[src/rtl/rtc_bus_reader.sv]
// Read-cycle sequencer for the RTC's multiplexed 8-bit address/data bus.
// Every output is registered from the next state, so pins change cleanly on the state-change edge.
module rtc_bus_reader #(
  parameter int PHASE_CYCLES = 4
) (
  input  logic       clk,
  input  logic       reset,
  input  logic       start,
  input  logic [7:0] addr,
  input  logic [7:0] ad_in,
  output logic [7:0] ad_out,
  output logic       ad_oe,
  output logic       cs_n,
  output logic       rd_n,
  output logic       wr_n,
  output logic       a_d,
  output logic [7:0] data_out,
  output logic       data_valid,
  output logic       busy
);

  typedef enum logic [2:0] {
    IDLE,
    ADDR,
    TURN,
    READ,
    RECOVER
  } state_t;

  localparam logic [3:0] LAST = 4'(PHASE_CYCLES - 1);

  state_t     state;
  state_t     state_nxt;
  logic [3:0] cnt;
  logic       phase_done;
  logic       capture;

  assign phase_done = (cnt == LAST);

  always_comb begin
    state_nxt = state;
    capture   = 1'b0;
    case (state)
      IDLE:    if (start) state_nxt = ADDR;
      ADDR:    if (phase_done) state_nxt = TURN;
      TURN:    state_nxt = READ;
      READ: begin
        if (phase_done) begin
          state_nxt = RECOVER;
          capture   = 1'b1;
        end
      end
      RECOVER: if (phase_done) state_nxt = IDLE;
      default: state_nxt = IDLE;
    endcase
  end

  always_ff @(posedge clk) begin
    if (reset) begin
      state      <= IDLE;
      cnt        <= 4'd0;
      ad_out     <= 8'h00;
      ad_oe      <= 1'b0;
      cs_n       <= 1'b1;
      rd_n       <= 1'b1;
      wr_n       <= 1'b1;
      a_d        <= 1'b1;
      data_out   <= 8'h00;
      data_valid <= 1'b0;
      busy       <= 1'b0;
    end else begin
      state <= state_nxt;
      // Counter restarts on every state entry; TURN is one cycle regardless of it.
      if (state_nxt != state || state == IDLE) cnt <= 4'd0;
      else                                     cnt <= cnt + 4'd1;
      if (state == IDLE && start) ad_out <= addr;
      ad_oe      <= (state_nxt == ADDR);
      a_d        <= (state_nxt != ADDR);
      cs_n       <= !(state_nxt == ADDR || state_nxt == TURN || state_nxt == READ);
      rd_n       <= (state_nxt != READ);
      wr_n       <= 1'b1;
      if (capture) data_out <= ad_in;
      data_valid <= capture;
      busy       <= (state_nxt != IDLE);
    end
  end

endmodule

[config.mk]
export PLATFORM = asap7
export DESIGN_NAME = rtc_bus_reader
export DESIGN_NICKNAME = d
export VERILOG_FILES = /design/src/rtl/rtc_bus_reader.sv
export SDC_FILE = /design/constraint.sdc
export NUM_CORES = 1
export LEC_CHECK = 0
export BUFFER_PORTS_ARGS = -buffer_cell BUFx2_ASAP7_75t_R
export CORE_UTILIZATION = 47
export CORNER = WC
export DETAILED_ROUTE_END_ITERATION = 6
export PLACE_DENSITY = 0.74
export RECOVER_POWER = 50
export SLEW_MARGIN = 5
export SYNTH_ARGS = -nofsm -noshare
export SYNTH_HDL_FRONTEND = slang
export SYNTH_SLANG_ARGS = --single-unit
[constraint.sdc]
# times in ps, capacitances in fF
create_clock -name clk -period 345 [get_ports clk]
set_input_delay 103.5 -clock clk [delete_from_list [all_inputs] [get_ports clk]]
set_output_delay 103.5 -clock clk [all_outputs]
set_load 1 [all_outputs]
==> reports/metrics.sh, run 1 <==
STATUS='finished, final reports clean'
STATIC-LEAKAGE-POWER_nW=281
CLOCK_TREE.BUFFER_DEPTH=2
DRTANTENNAVIOLNETS=0
VIA_PER_INST=5.37
MAPPEDNETLISTAREA_UM2=19.9
SETUP.WORST_PATH.START_CLASS='register'
GRT_START_MAX_NET_PINS=18
REGTOREGSETUPSLACK_PS=18
REGTOREGSTARTPOINT='state[1]$_SDFF_PP0_'
SETUP_VIOL_COUNT_FINAL=0
SYNTHDISTINCTLIBCELLS=24
SYNTH_TOP_CELLS_BY_AREA='DFFHQNx1, BUFx6f, OA211x2'
YOSYS_WARNINGS=1
FIN_SKEW_PS=6.39
RSZ0062_AT_GRT='false'
POWER.INTERNAL_uW=109
HOLDCRITPATHCLASS='input port to register'
CRITPATHMAXFANOUT=8
DRT_PRE_ANTENNA_ITERS=2
FLOORPLAN.DIE.HEIGHT_UM=8.51
AVERAGE_DETAILED_ROUTED_WIRE_LENGTH_PER_INSTANCE_UM=1.35
WORST_HOLD_PATH.ENDPOINT='cs_n$_SDFF_PP1_'
FMAX_MHz=3060
CLOCK_BUFFERS_CREATED_BY_TRITONCTS=5
CTS.HOLD.BUFFERS_ADDED=0
PORTBUFFERS=40
NETSWITCHINGFRACTION=0.234
FRACTION_OF_FINAL_LAYOUT_CELLS_SIZED_BEYOND_DRIVE_STRENGTH_1=0.511
TOTALWIRELENGTH_UM=304
DIEWIDTH_UM=8.51
FLOORPLAN.INITIALDENSITY=0.495
POWER_PER_CELL_AREA_mW_PER_MM2=6440
SLEW_VIOL_FINAL=0
TIMING_WORST_SLEW_PIN_VALUE_PS=102
TIMING.CRITICAL_PATH.ARRIVAL_PS=377
AREA_GROW_SYN2LAYOUT_PCT=11.0
ROW_COUNT=23
DIE_AREA_UM2=72.4
CTS_NUM_SINKS=29
SETUP.WORST_PATH.CLASS='register to register'
FINAL-HOLD-VIOLATION-COUNT=0
YOSYSSEQAREASHARE=0.425
TIMING.HOLD.WS_PS=60.7
GR-TOTAL-OVERFLOW=0
PEAKVDDDROP_mV=1.86
DETAILROUTE.VIA_COUNT=1213
SYN_AREA_PER_CELL_UM2=0.134
GRT_PASS1_VIAS=1209
FINAL_COMMON_CELL='BUFx2'
HOLD_PATH_STARTPOINT='reset'
NUMBER_OF_NETS_AT_THE_END_OF_THE_FLOW=198
COREAREA_UM2=40.2
CLOCK_TREE.HTREE_LEVEL_COUNT=2
INITIALDRTVIOLATIONCOUNT=1
REGTOREGENDPOINT='ad_out[6]$_SDFFE_PP0P_'
NETLIST.TOP_CELL.BY_AREA='DFFHQNx1'
MAX_SLEW_HEADROOM=0.680
CTS.ROOT.BUFFER_CELL='BUFx2'
WORSTSKEWPAIRLATENCY_PS=72
FINAL.MIN_CLOCK_PERIOD_PS=327
WORST_HOLD_PATH_DEPTH=2
PIN_COUNT=42
MAXCAPVIOLATIONS=0
GLOBALPLACE.CONGESTION=0.531
P_SW_uW=33.3
ENDPOINT_KIND='register'
MIN_PERIOD_OVER_PERIOD=0.947
TIMING.CRITICAL_PATH.REQUIRED_PS=396
SYNTHARSTFLOPSHARE=0
COMB_POWER_SHARE=0.118
SYNTH_CELLS=149
REMAINING_DRC_ERRORS=0
WORST_SETUP_HOLD_PATH_CLK_SLEW_PS=41
GROUTE.USAGE.OVERALL=0.0564
CTS_TREE='built'
SEQ_CELLS_POST_SYNTH=29
SEQ_POWER_SHARE=0.584
SYNTH_LARGEST_TYPE_AREA_FRACTION=0.425
FIN_UTIL=0.549
GRT_PASS1_WL_UM=487
DOMINANTREGCELLSYNTH='DFFHQNx1'
N_ANTENNA_CELL=0
CLOCK_NETWORK_FRACTION_OF_TOTAL_POWER=0.298
PLACE.DETAILED.HPWL_UM=232
SYNTH_FP_NETS=168
MOSTFREQUENTLAYOUTCELLS='BUFx2, DFFHQNx1, INVx1'
WORSTREGTOREGCELLS=5
[metrics by stage]
stage | setup TNS [ps] | cells | power (mW) | worst slack [ps] | cell area [µm²]
2_1_floorplan | -3.78 | 149 | 0.102 | -3.78 | 20.0
3_3_place_gp | 0 | 216 | 0.103 | 16.8 | 21.3
3_5_place_dp | 0 | 216 | 0.103 | 9.21 | 21.3
4_1_cts | 0 | 224 | 0.143 | 2.50 | 21.9
5_1_grt | 0 | 226 | 0.146 | 10.1 | 22.1
6_report | 0 | 226 | 0.142 | 18.4 | 22.1
[registers in the layout (all words and copies together) (netlist names)]
register / count
data_valid: 1
ad_oe: 1
a_d: 1
busy: 1
cnt: 4
cs_n: 1
state: 3
data_out: 8
rd_n: 1
ad_out: 8
[power by group through the flow]
stage	registers, mW	logic, mW	clock network (mW)
after detailed placement	0.0863	0.0167	0
after global routing	0.0832	0.0177	0.0455
final	0.0831	0.0168	0.0424
after floorplan	0.0860	0.0160	0
after CTS	0.0831	0.0168	0.0433
after global placement	0.0862	0.0165	0
[area by class of cell]
| type | count | area (µm²) |
|---|---|---|
| Sequential cell | 29 | 8.46 |
| Timing Repair Buffer | 48 | 3.54 |
| Tap cell | 46 | 1.34 |
| Fill cell | 233 | 18.1 |
| Clock buffer | 8 | 0.583 |
| Tie cell | 1 | 0.0437 |
| Inverter | 27 | 1.21 |
| Multi-Input combinational cell | 67 | 6.93 |
[cell families after synthesis]
group,synth area share
compound gates,0.155
xor+xnor,0.0242
buf+inv,0.231
flops,0.425
other cells,0.00220
simple gates,0.163
[worst max-delay path, stage by stage (launching register included)]
cell	delay, ps
DFFHQNx1	115
NAND2x2	30
OR3x1	54
BUFx3	44
NAND2x1	19
OA211x2	42
[Yosys cell counts (all sizes together) (3+ instances only)]
cell type / count
XOR2: 3
INV: 27
OA211: 17
DFFHQN: 29
OR3: 3
AND3: 3
AO21: 9
AND2: 6
BUF: 25
NOR2: 4
NAND2: 12
[timing repair]
action,CTS,global route
setup endpoints to repair,0,8
setup buffers,0,2
gates resized for setup,0,1
[layer usage]
layer / GRT usage / vias up / wire length (µm)
M6: 0 / 0 / 0
M3: 0.0930 / 61 / 125
M4: 0.0453 / 15 / 46
M1: - / 515 / -
M2: 0.112 / 622 / 116
M7: 0 / - / 0
M5: 0.0319 / 0 / 16
[worst max path at each step]
stage          depth (start not counted)                       end                   start  slack [ps]
2_1_floorplan                          7    ad_out[7]$_SDFFE_PP0P_     state[1]$_SDFF_PP0_          -4
4_1_cts                                4  data_out[2]$_SDFFE_PP0P_     state[0]$_SDFF_PP0_           2
3_3_place_gp                           4  data_out[0]$_SDFFE_PP0P_     state[1]$_SDFF_PP0_          17
6_report                               5    ad_out[6]$_SDFFE_PP0P_     state[1]$_SDFF_PP0_          18
5_1_grt                                2                 ad_out[7]  ad_out[7]$_SDFFE_PP0P_          10
3_5_place_dp                           4  data_out[2]$_SDFFE_PP0P_     state[1]$_SDFF_PP0_           9
Power figures use the tool's default switching activity.
==> inputs of run 2 (changes only) <==
--- a/config.mk
+++ b/config.mk
@@ -6,6 +6,7 @@
 export NUM_CORES = 1
 export LEC_CHECK = 0
 export BUFFER_PORTS_ARGS = -buffer_cell BUFx2_ASAP7_75t_R
+export CORE_ASPECT_RATIO = 1.2
 export CORE_UTILIZATION = 47
 export CORNER = WC
 export DETAILED_ROUTE_END_ITERATION = 6
==> reports/metrics.sh, run 2 (synthesis gave the netlist of run 1 again) <==
LARGESTREGISTERS='ad_out x8, data_out x8, cnt x4'
CTS.ROOT.BUFFER_CELL='BUFx2'
PLACE.DETAILED.HPWL_UM=242
CLOCK_BUFFERS_CREATED_BY_TRITONCTS=5
POST_CTS.RESIZED_INSTANCES=0
CLOCK_TREE.HTREE_LEVEL_COUNT=2
DR_WL_M3_UM=149
WORST_SETUP_HOLD_PATH_CLK_SLEW_PS=40
HOLDCRITPATHCLASS='input port to register'
REMAINING_DRC_ERRORS=0
CTS_TREE='built'
CTS_NUM_SINKS=29
CTS_SETUP_BUFFERS=0
M4_LENGTH_UM=23
ROW_COUNT=26
POWER.INTERNAL_uW=112
DIE_AREA_UM2=72.5
MAX_SLEW_HEADROOM=0.708
REGTOREGSETUPSLACK_PS=12
CTS.HOLD.BUFFERS_ADDED=0
N_ANTENNA_CELL=0
POWER_PER_CELL_AREA_mW_PER_MM2=6460
FINAL_CELL_COUNT_NO_FILL=233
CLOCK_TREE.BUFFER_DEPTH=2
PIN_COUNT=42
NUMBER_OF_NETS_AT_THE_END_OF_THE_FLOW=201
RSZ0062_AT_GRT='false'
GR-TOTAL-OVERFLOW=0
FINAL.MIN_CLOCK_PERIOD_PS=333
WORST_HOLD_PATH_DEPTH=2
DETAILROUTE.VIA_COUNT=1197
MAXUSEDROUTINGLAYER='M5'
FRACTION_OF_FINAL_LAYOUT_CELLS_SIZED_BEYOND_DRIVE_STRENGTH_1=0.508
CRITPATHMAXFANOUT=17
GRT_START_MAX_NET_PINS=18
STATIC-LEAKAGE-POWER_nW=286
HOLD_PATH_STARTPOINT='reset'
FLOORPLAN.DIE.HEIGHT_UM=9.13
INITIALDRTVIOLATIONCOUNT=19
SETUP.WORST_PATH.CLASS='register to register'
MOSTFREQUENTLAYOUTCELLS='BUFx2, DFFHQNx1, INVx1'
REGTOREGENDPOINT='ad_out[6]$_SDFFE_PP0P_'
COREAREA_UM2=41.3
SEQ_POWER_SHARE=0.572
WORSTSKEWPAIRLATENCY_PS=72
GROUTE.USAGE.OVERALL=0.0583
REGTOREGSTARTPOINT='state[0]$_SDFF_PP0_'
TIMING.CRITICAL_PATH.ARRIVAL_PS=383
PORTBUFFERS=40
FMAX_MHz=3000
CLOCK_NETWORK_FRACTION_OF_TOTAL_POWER=0.309
PLACEDINSTANCEAREA_UM2=21.7
FLOORPLAN.INITIALDENSITY=0.482
SETUP_VIOL_COUNT_FINAL=0
VIA_PER_INST=5.14
STATUS='finished, final reports clean'
WORST_HOLD_PATH.ENDPOINT='cs_n$_SDFF_PP1_'
ENDPOINT_KIND='register'
WORSTREGTOREGCELLS=6
GRT_PASS1_VIAS=1246
MAXCAPVIOLATIONS=0
SLEW_VIOL_FINAL=0
DIEWIDTH_UM=7.94
DRTANTENNAVIOLNETS=0
FIN_UTIL=0.543
GLOBALPLACE.CONGESTION=0.492
TOTALWIRELENGTH_UM=309
NETSWITCHINGFRACTION=0.226
DRT_PRE_ANTENNA_ITERS=2
FIN_SKEW_PS=7.00
GRT_PASS1_WL_UM=530
WL_M2_UM=112
P_SW_uW=32.8
MIN_PERIOD_OVER_PERIOD=0.967
DP.CELLS=225
POSTLAYOUTCELLAREA_UM2=22.5
AVERAGE_DETAILED_ROUTED_WIRE_LENGTH_PER_INSTANCE_UM=1.33
TIMING.SETUP.TNS_PS=0
TOTALPOWERFINAL_uW=145
TIMING.CRITICAL_PATH.REQUIRED_PS=395
PEAKVDDDROP_mV=3.77
COMB_POWER_SHARE=0.119
FINAL_COMMON_CELL='BUFx2'
SETUP.WORST_PATH.START_CLASS='register'
AREA_GROW_SYN2LAYOUT_PCT=12.7
TIMING_WORST_SLEW_PIN_VALUE_PS=93.6
FINAL-HOLD-VIOLATION-COUNT=0
[run 2: power by group through the flow]
stage | clock network, mW | registers [mW] | logic (mW)
finish | 0.0449 | 0.0830 | 0.0173
detailed placement | 0 | 0.0862 | 0.0171
global route | 0.0488 | 0.0831 | 0.0183
floorplan | 0 | 0.0860 | 0.0160
global placement | 0 | 0.0862 | 0.0169
CTS | 0.0457 | 0.0831 | 0.0172
[run 2: through the flow]
step	hold slack (ps)	setup slack, ps
2_1_floorplan	104	-3.78
3_3_place_gp	116	17.9
3_5_place_dp	116	9.03
4_1_cts	56.9	2.50
5_1_grt	53.0	1.90
6_report	60.8	11.5
[run 2: how the worst max path moves through the flow]
stage                              from                       end  depth (start not counted)
finish              state[0]$_SDFF_PP0_    ad_out[6]$_SDFFE_PP0P_                          6
global route          cnt[1]$_SDFF_PP0_  data_out[2]$_SDFFE_PP0P_                          4
CTS                 state[1]$_SDFF_PP0_  data_out[5]$_SDFFE_PP0P_                          4
detailed placement  state[1]$_SDFF_PP0_  data_out[0]$_SDFFE_PP0P_                          4
global placement    state[0]$_SDFF_PP0_  data_out[6]$_SDFFE_PP0P_                          4
floorplan           state[1]$_SDFF_PP0_    ad_out[7]$_SDFFE_PP0P_                          7
[run 2: layout make-up]
cell class / count / area, µm²
multi-input cells: 67 / 6.87
inverters: 27 / 1.21
clock buffers: 6 / 0.569
repair buffers: 51 / 3.79
flip-flops and latches: 29 / 8.46
tie cells: 1 / 0.0437
fillers: 215 / 18.9
well taps: 52 / 1.52
[run 2: per-layer routing]
metal  global-route usage  up-vias
M1                      -      519
M2                  0.107      586
M3                  0.110       59
M4                 0.0341       33
M5                 0.0360        0
M6                      0        0
M7                      0        -
[run 2: worst max-delay path, cell delays in order (launching register included)]
cell      delay (ps)
DFFHQNx1          98
BUFx2             44
NAND2x2           15
OR3x1             49
BUFx6f            39
NAND2x1           21
OA211x2           41
==> inputs of run 3 (changes only) <==
--- a/config.mk
+++ b/config.mk
@@ -6,11 +6,14 @@
 export NUM_CORES = 1
 export LEC_CHECK = 0
 export BUFFER_PORTS_ARGS = -buffer_cell BUFx2_ASAP7_75t_R
+export CELL_PAD_IN_SITES_DETAIL_PLACEMENT = 0
+export CELL_PAD_IN_SITES_GLOBAL_PLACEMENT = 1
 export CORE_ASPECT_RATIO = 1.2
-export CORE_UTILIZATION = 47
+export CORE_MARGIN = 0.5
+export CORE_UTILIZATION = 37
 export CORNER = WC
 export DETAILED_ROUTE_END_ITERATION = 6
-export PLACE_DENSITY = 0.74
+export PLACE_DENSITY = 0.75
 export RECOVER_POWER = 50
 export SLEW_MARGIN = 5
 export SYNTH_ARGS = -nofsm -noshare
==> constraint.sdc (replaced) <==
# times in ps, capacitances in fF
create_clock -name clk -period 270 [get_ports clk]
set_input_delay 81 -clock clk [delete_from_list [all_inputs] [get_ports clk]]
set_output_delay 81 -clock clk [all_outputs]
set_load 1 [all_outputs]
==> reports/metrics.sh, run 3 (synthesis gave the netlist of run 1 again) <==
STATUS='finished, violations left'
VIOLATED_CHECKS='negative setup slack'
PLACE.DETAILED.HPWL_UM=234
CTS_TREE='built'
MOSTFREQUENTLAYOUTCELLS='BUFx2, BUFx3, DFFHQNx1'
WORST_HOLD_PATH.ENDPOINT='ad_out[3]$_SDFFE_PP0P_'
GLOBALPLACE.CONGESTION=0.485
AVERAGE_DETAILED_ROUTED_WIRE_LENGTH_PER_INSTANCE_UM=1.22
HOLDCRITPATHCLASS='input port to register'
SETUP_VIOL_COUNT_FINAL=51
DR_WL_M3_UM=171
TOTALPOWERFINAL_uW=208
MAX_SLEW_HEADROOM=0.769
WORSTREGTOREGCELLS=6
CLOCK_TREE.BUFFER_DEPTH=2
DRT_PRE_ANTENNA_ITERS=4
GRT_PASS1_WL_UM=524
GROUTE.USAGE.OVERALL=0.0613
FINAL-HOLD-VIOLATION-COUNT=0
REMAINING_DRC_ERRORS=0
REGTOREGSETUPSLACK_PS=-50
FLOORPLAN.DIE.HEIGHT_UM=9.04
M4_LENGTH_UM=26
PEAKVDDDROP_mV=1.72
CRITPATHMAXSTAGEDELAY_PS=94
RSZ0062_AT_GRT='true'
NUMBER_OF_NETS_AT_THE_END_OF_THE_FLOW=232
GR-TOTAL-OVERFLOW=0
CP_CELL_SEQUENCE='BUFx3 > NAND2x2 > OR3x1 > BUFx6f > NAND2x1 > OA211x2'
DIEWIDTH_UM=7.70
FINAL.MIN_CLOCK_PERIOD_PS=320
ENDPOINT_KIND='register'
COREAREA_UM2=52.0
FLOORPLAN.INITIALDENSITY=0.383
POWER_PER_CELL_AREA_mW_PER_MM2=8020
SETUP.WORST_PATH.START_CLASS='register'
DIE_AREA_UM2=69.6
CLOCK_BUFFERS_CREATED_BY_TRITONCTS=5
MAXCAPVIOLATIONS=0
WORST_SETUP_HOLD_PATH_CLK_SLEW_PS=44
FIN_UTIL=0.499
REGTOREGSTARTPOINT='state[0]$_SDFF_PP0_'
TOTALWIRELENGTH_UM=332
REGTOREGENDPOINT='ad_out[5]$_SDFFE_PP0P_'
N_ANTENNA_CELL=0
TIMING.CRITICAL_PATH.ARRIVAL_PS=372
CTS_NUM_SINKS=29
CTS.ROOT.BUFFER_CELL='BUFx2'
FMAX_MHz=3120
WORSTSKEWPAIRLATENCY_PS=73
CTS.HOLD.BUFFERS_ADDED=0
CRIT_SLOWEST_CELL='DFFHQNx1'
TIMING.CRITICAL_PATH.REQUIRED_PS=322
CRITICAL_PATH_BUF_INV_COUNT=2
DRTANTENNAVIOLNETS=0
FRACTION_OF_FINAL_LAYOUT_CELLS_SIZED_BEYOND_DRIVE_STRENGTH_1=0.603
MIN_PERIOD_OVER_PERIOD=1.19
WORST_HOLD_PATH_DEPTH=2
TIMING_WORST_SLEW_PIN_VALUE_PS=74.0
WL_M2_UM=119
SETUP.WORST_PATH.CLASS='register to register'
GRT_PASS1_VIAS=1349
PIN_COUNT=42
VIA_PER_INST=5.02
PORTBUFFERS=40
DP_WORST_SETUP_SLACK_PS=-53.5
DETAILROUTE.VIA_COUNT=1365
LARGESTREGISTERS='ad_out x8, data_out x8, cnt x4'
FINAL_COMMON_CELL='BUFx2'
HOLD_PATH_STARTPOINT='addr[3]'
STATIC-LEAKAGE-POWER_nW=372
FIN_WS_PS=-50.2
CRITICAL_PATH.TOP_DELAY_FAMILY='flip-flops'
ROW_COUNT=29
GRT_START_MAX_NET_PINS=18
CLOCK_TREE.HTREE_LEVEL_COUNT=2
CRITPATHMAXFANOUT=5
SLEW_VIOL_FINAL=0
AREA_GROW_SYN2LAYOUT_PCT=30.4
FIN_SKEW_PS=7.04
INITIALDRTVIOLATIONCOUNT=37
## run 3: changes by cell type in the layout (fill, tap and decap cells not counted), moves of 2 or more
cell / previous run / this run
BUFx3: 0 / 32
NAND2x1: 10 / 7
NAND2x2: 2 / 5
BUFx2: 55 / 53
## run 3: per-stage QoR
step           hold WS (ps)  cells  cell area, µm²  setup TNS [ps]
2_1_floorplan          89.8    149            20.1           -1188
3_3_place_gp            123    239            22.7            -845
3_5_place_dp            124    239            22.7            -952
4_1_cts                49.1    263            25.2           -1397
5_1_grt                42.3    272            26.0           -1940
6_report               50.6    272            26.0           -1451
## run 3: timing repair
item / in CTS / in global routing
endpoints found under the hold margin: 0 / 0
pin swaps: 5 / 10
cloned: 1 / 2
endpoints found under the setup margin: 51 / 51
setup buffers: 15 / 7
resized for setup: 25 / 5
## run 3: layout make-up
cell class	count	area [µm²]
Tie cell	1	0.0437
Tap cell	58	1.69
Multi-Input combinational cell	68	7.22
Sequential cell	29	8.46
Inverter	27	1.22
Timing Repair Buffer	81	6.49
Clock buffer	8	0.846
Fill cell	279	26.0
## run 3: worst max-delay path by stage
stage,start,endpoint,slack [ps],cells after the start
after floorplan,state[1]$_SDFF_PP0_,ad_out[7]$_SDFFE_PP0P_,-79,7
after global placement,state[0]$_SDFF_PP0_,data_out[7]$_SDFFE_PP0P_,-46,4
after detailed placement,state[0]$_SDFF_PP0_,data_out[6]$_SDFFE_PP0P_,-54,4
after CTS,state[0]$_SDFF_PP0_,ad_out[3]$_SDFFE_PP0P_,-47,6
after global routing,state[0]$_SDFF_PP0_,ad_out[6]$_SDFFE_PP0P_,-59,6
final,state[0]$_SDFF_PP0_,ad_out[5]$_SDFFE_PP0P_,-50,6
## run 3: routing by layer
metal,up-vias,global-route usage,part of all wire
M3,61,0.128,0.52
M5,0,0.0272,0.042
M4,27,0.0312,0.078
M6,0,0,0
M2,691,0.111,0.36
M7,-,0,0
M1,586,-,-
## run 3: power by group
| group | switching (mW) | internal (mW) | total (mW) |
|---|---|---|---|
| registers | 0.00181 | 0.103 | 0.105 |
| clock network | 0.0325 | 0.0417 | 0.0742 |
| logic | 0.0111 | 0.0174 | 0.0287 |
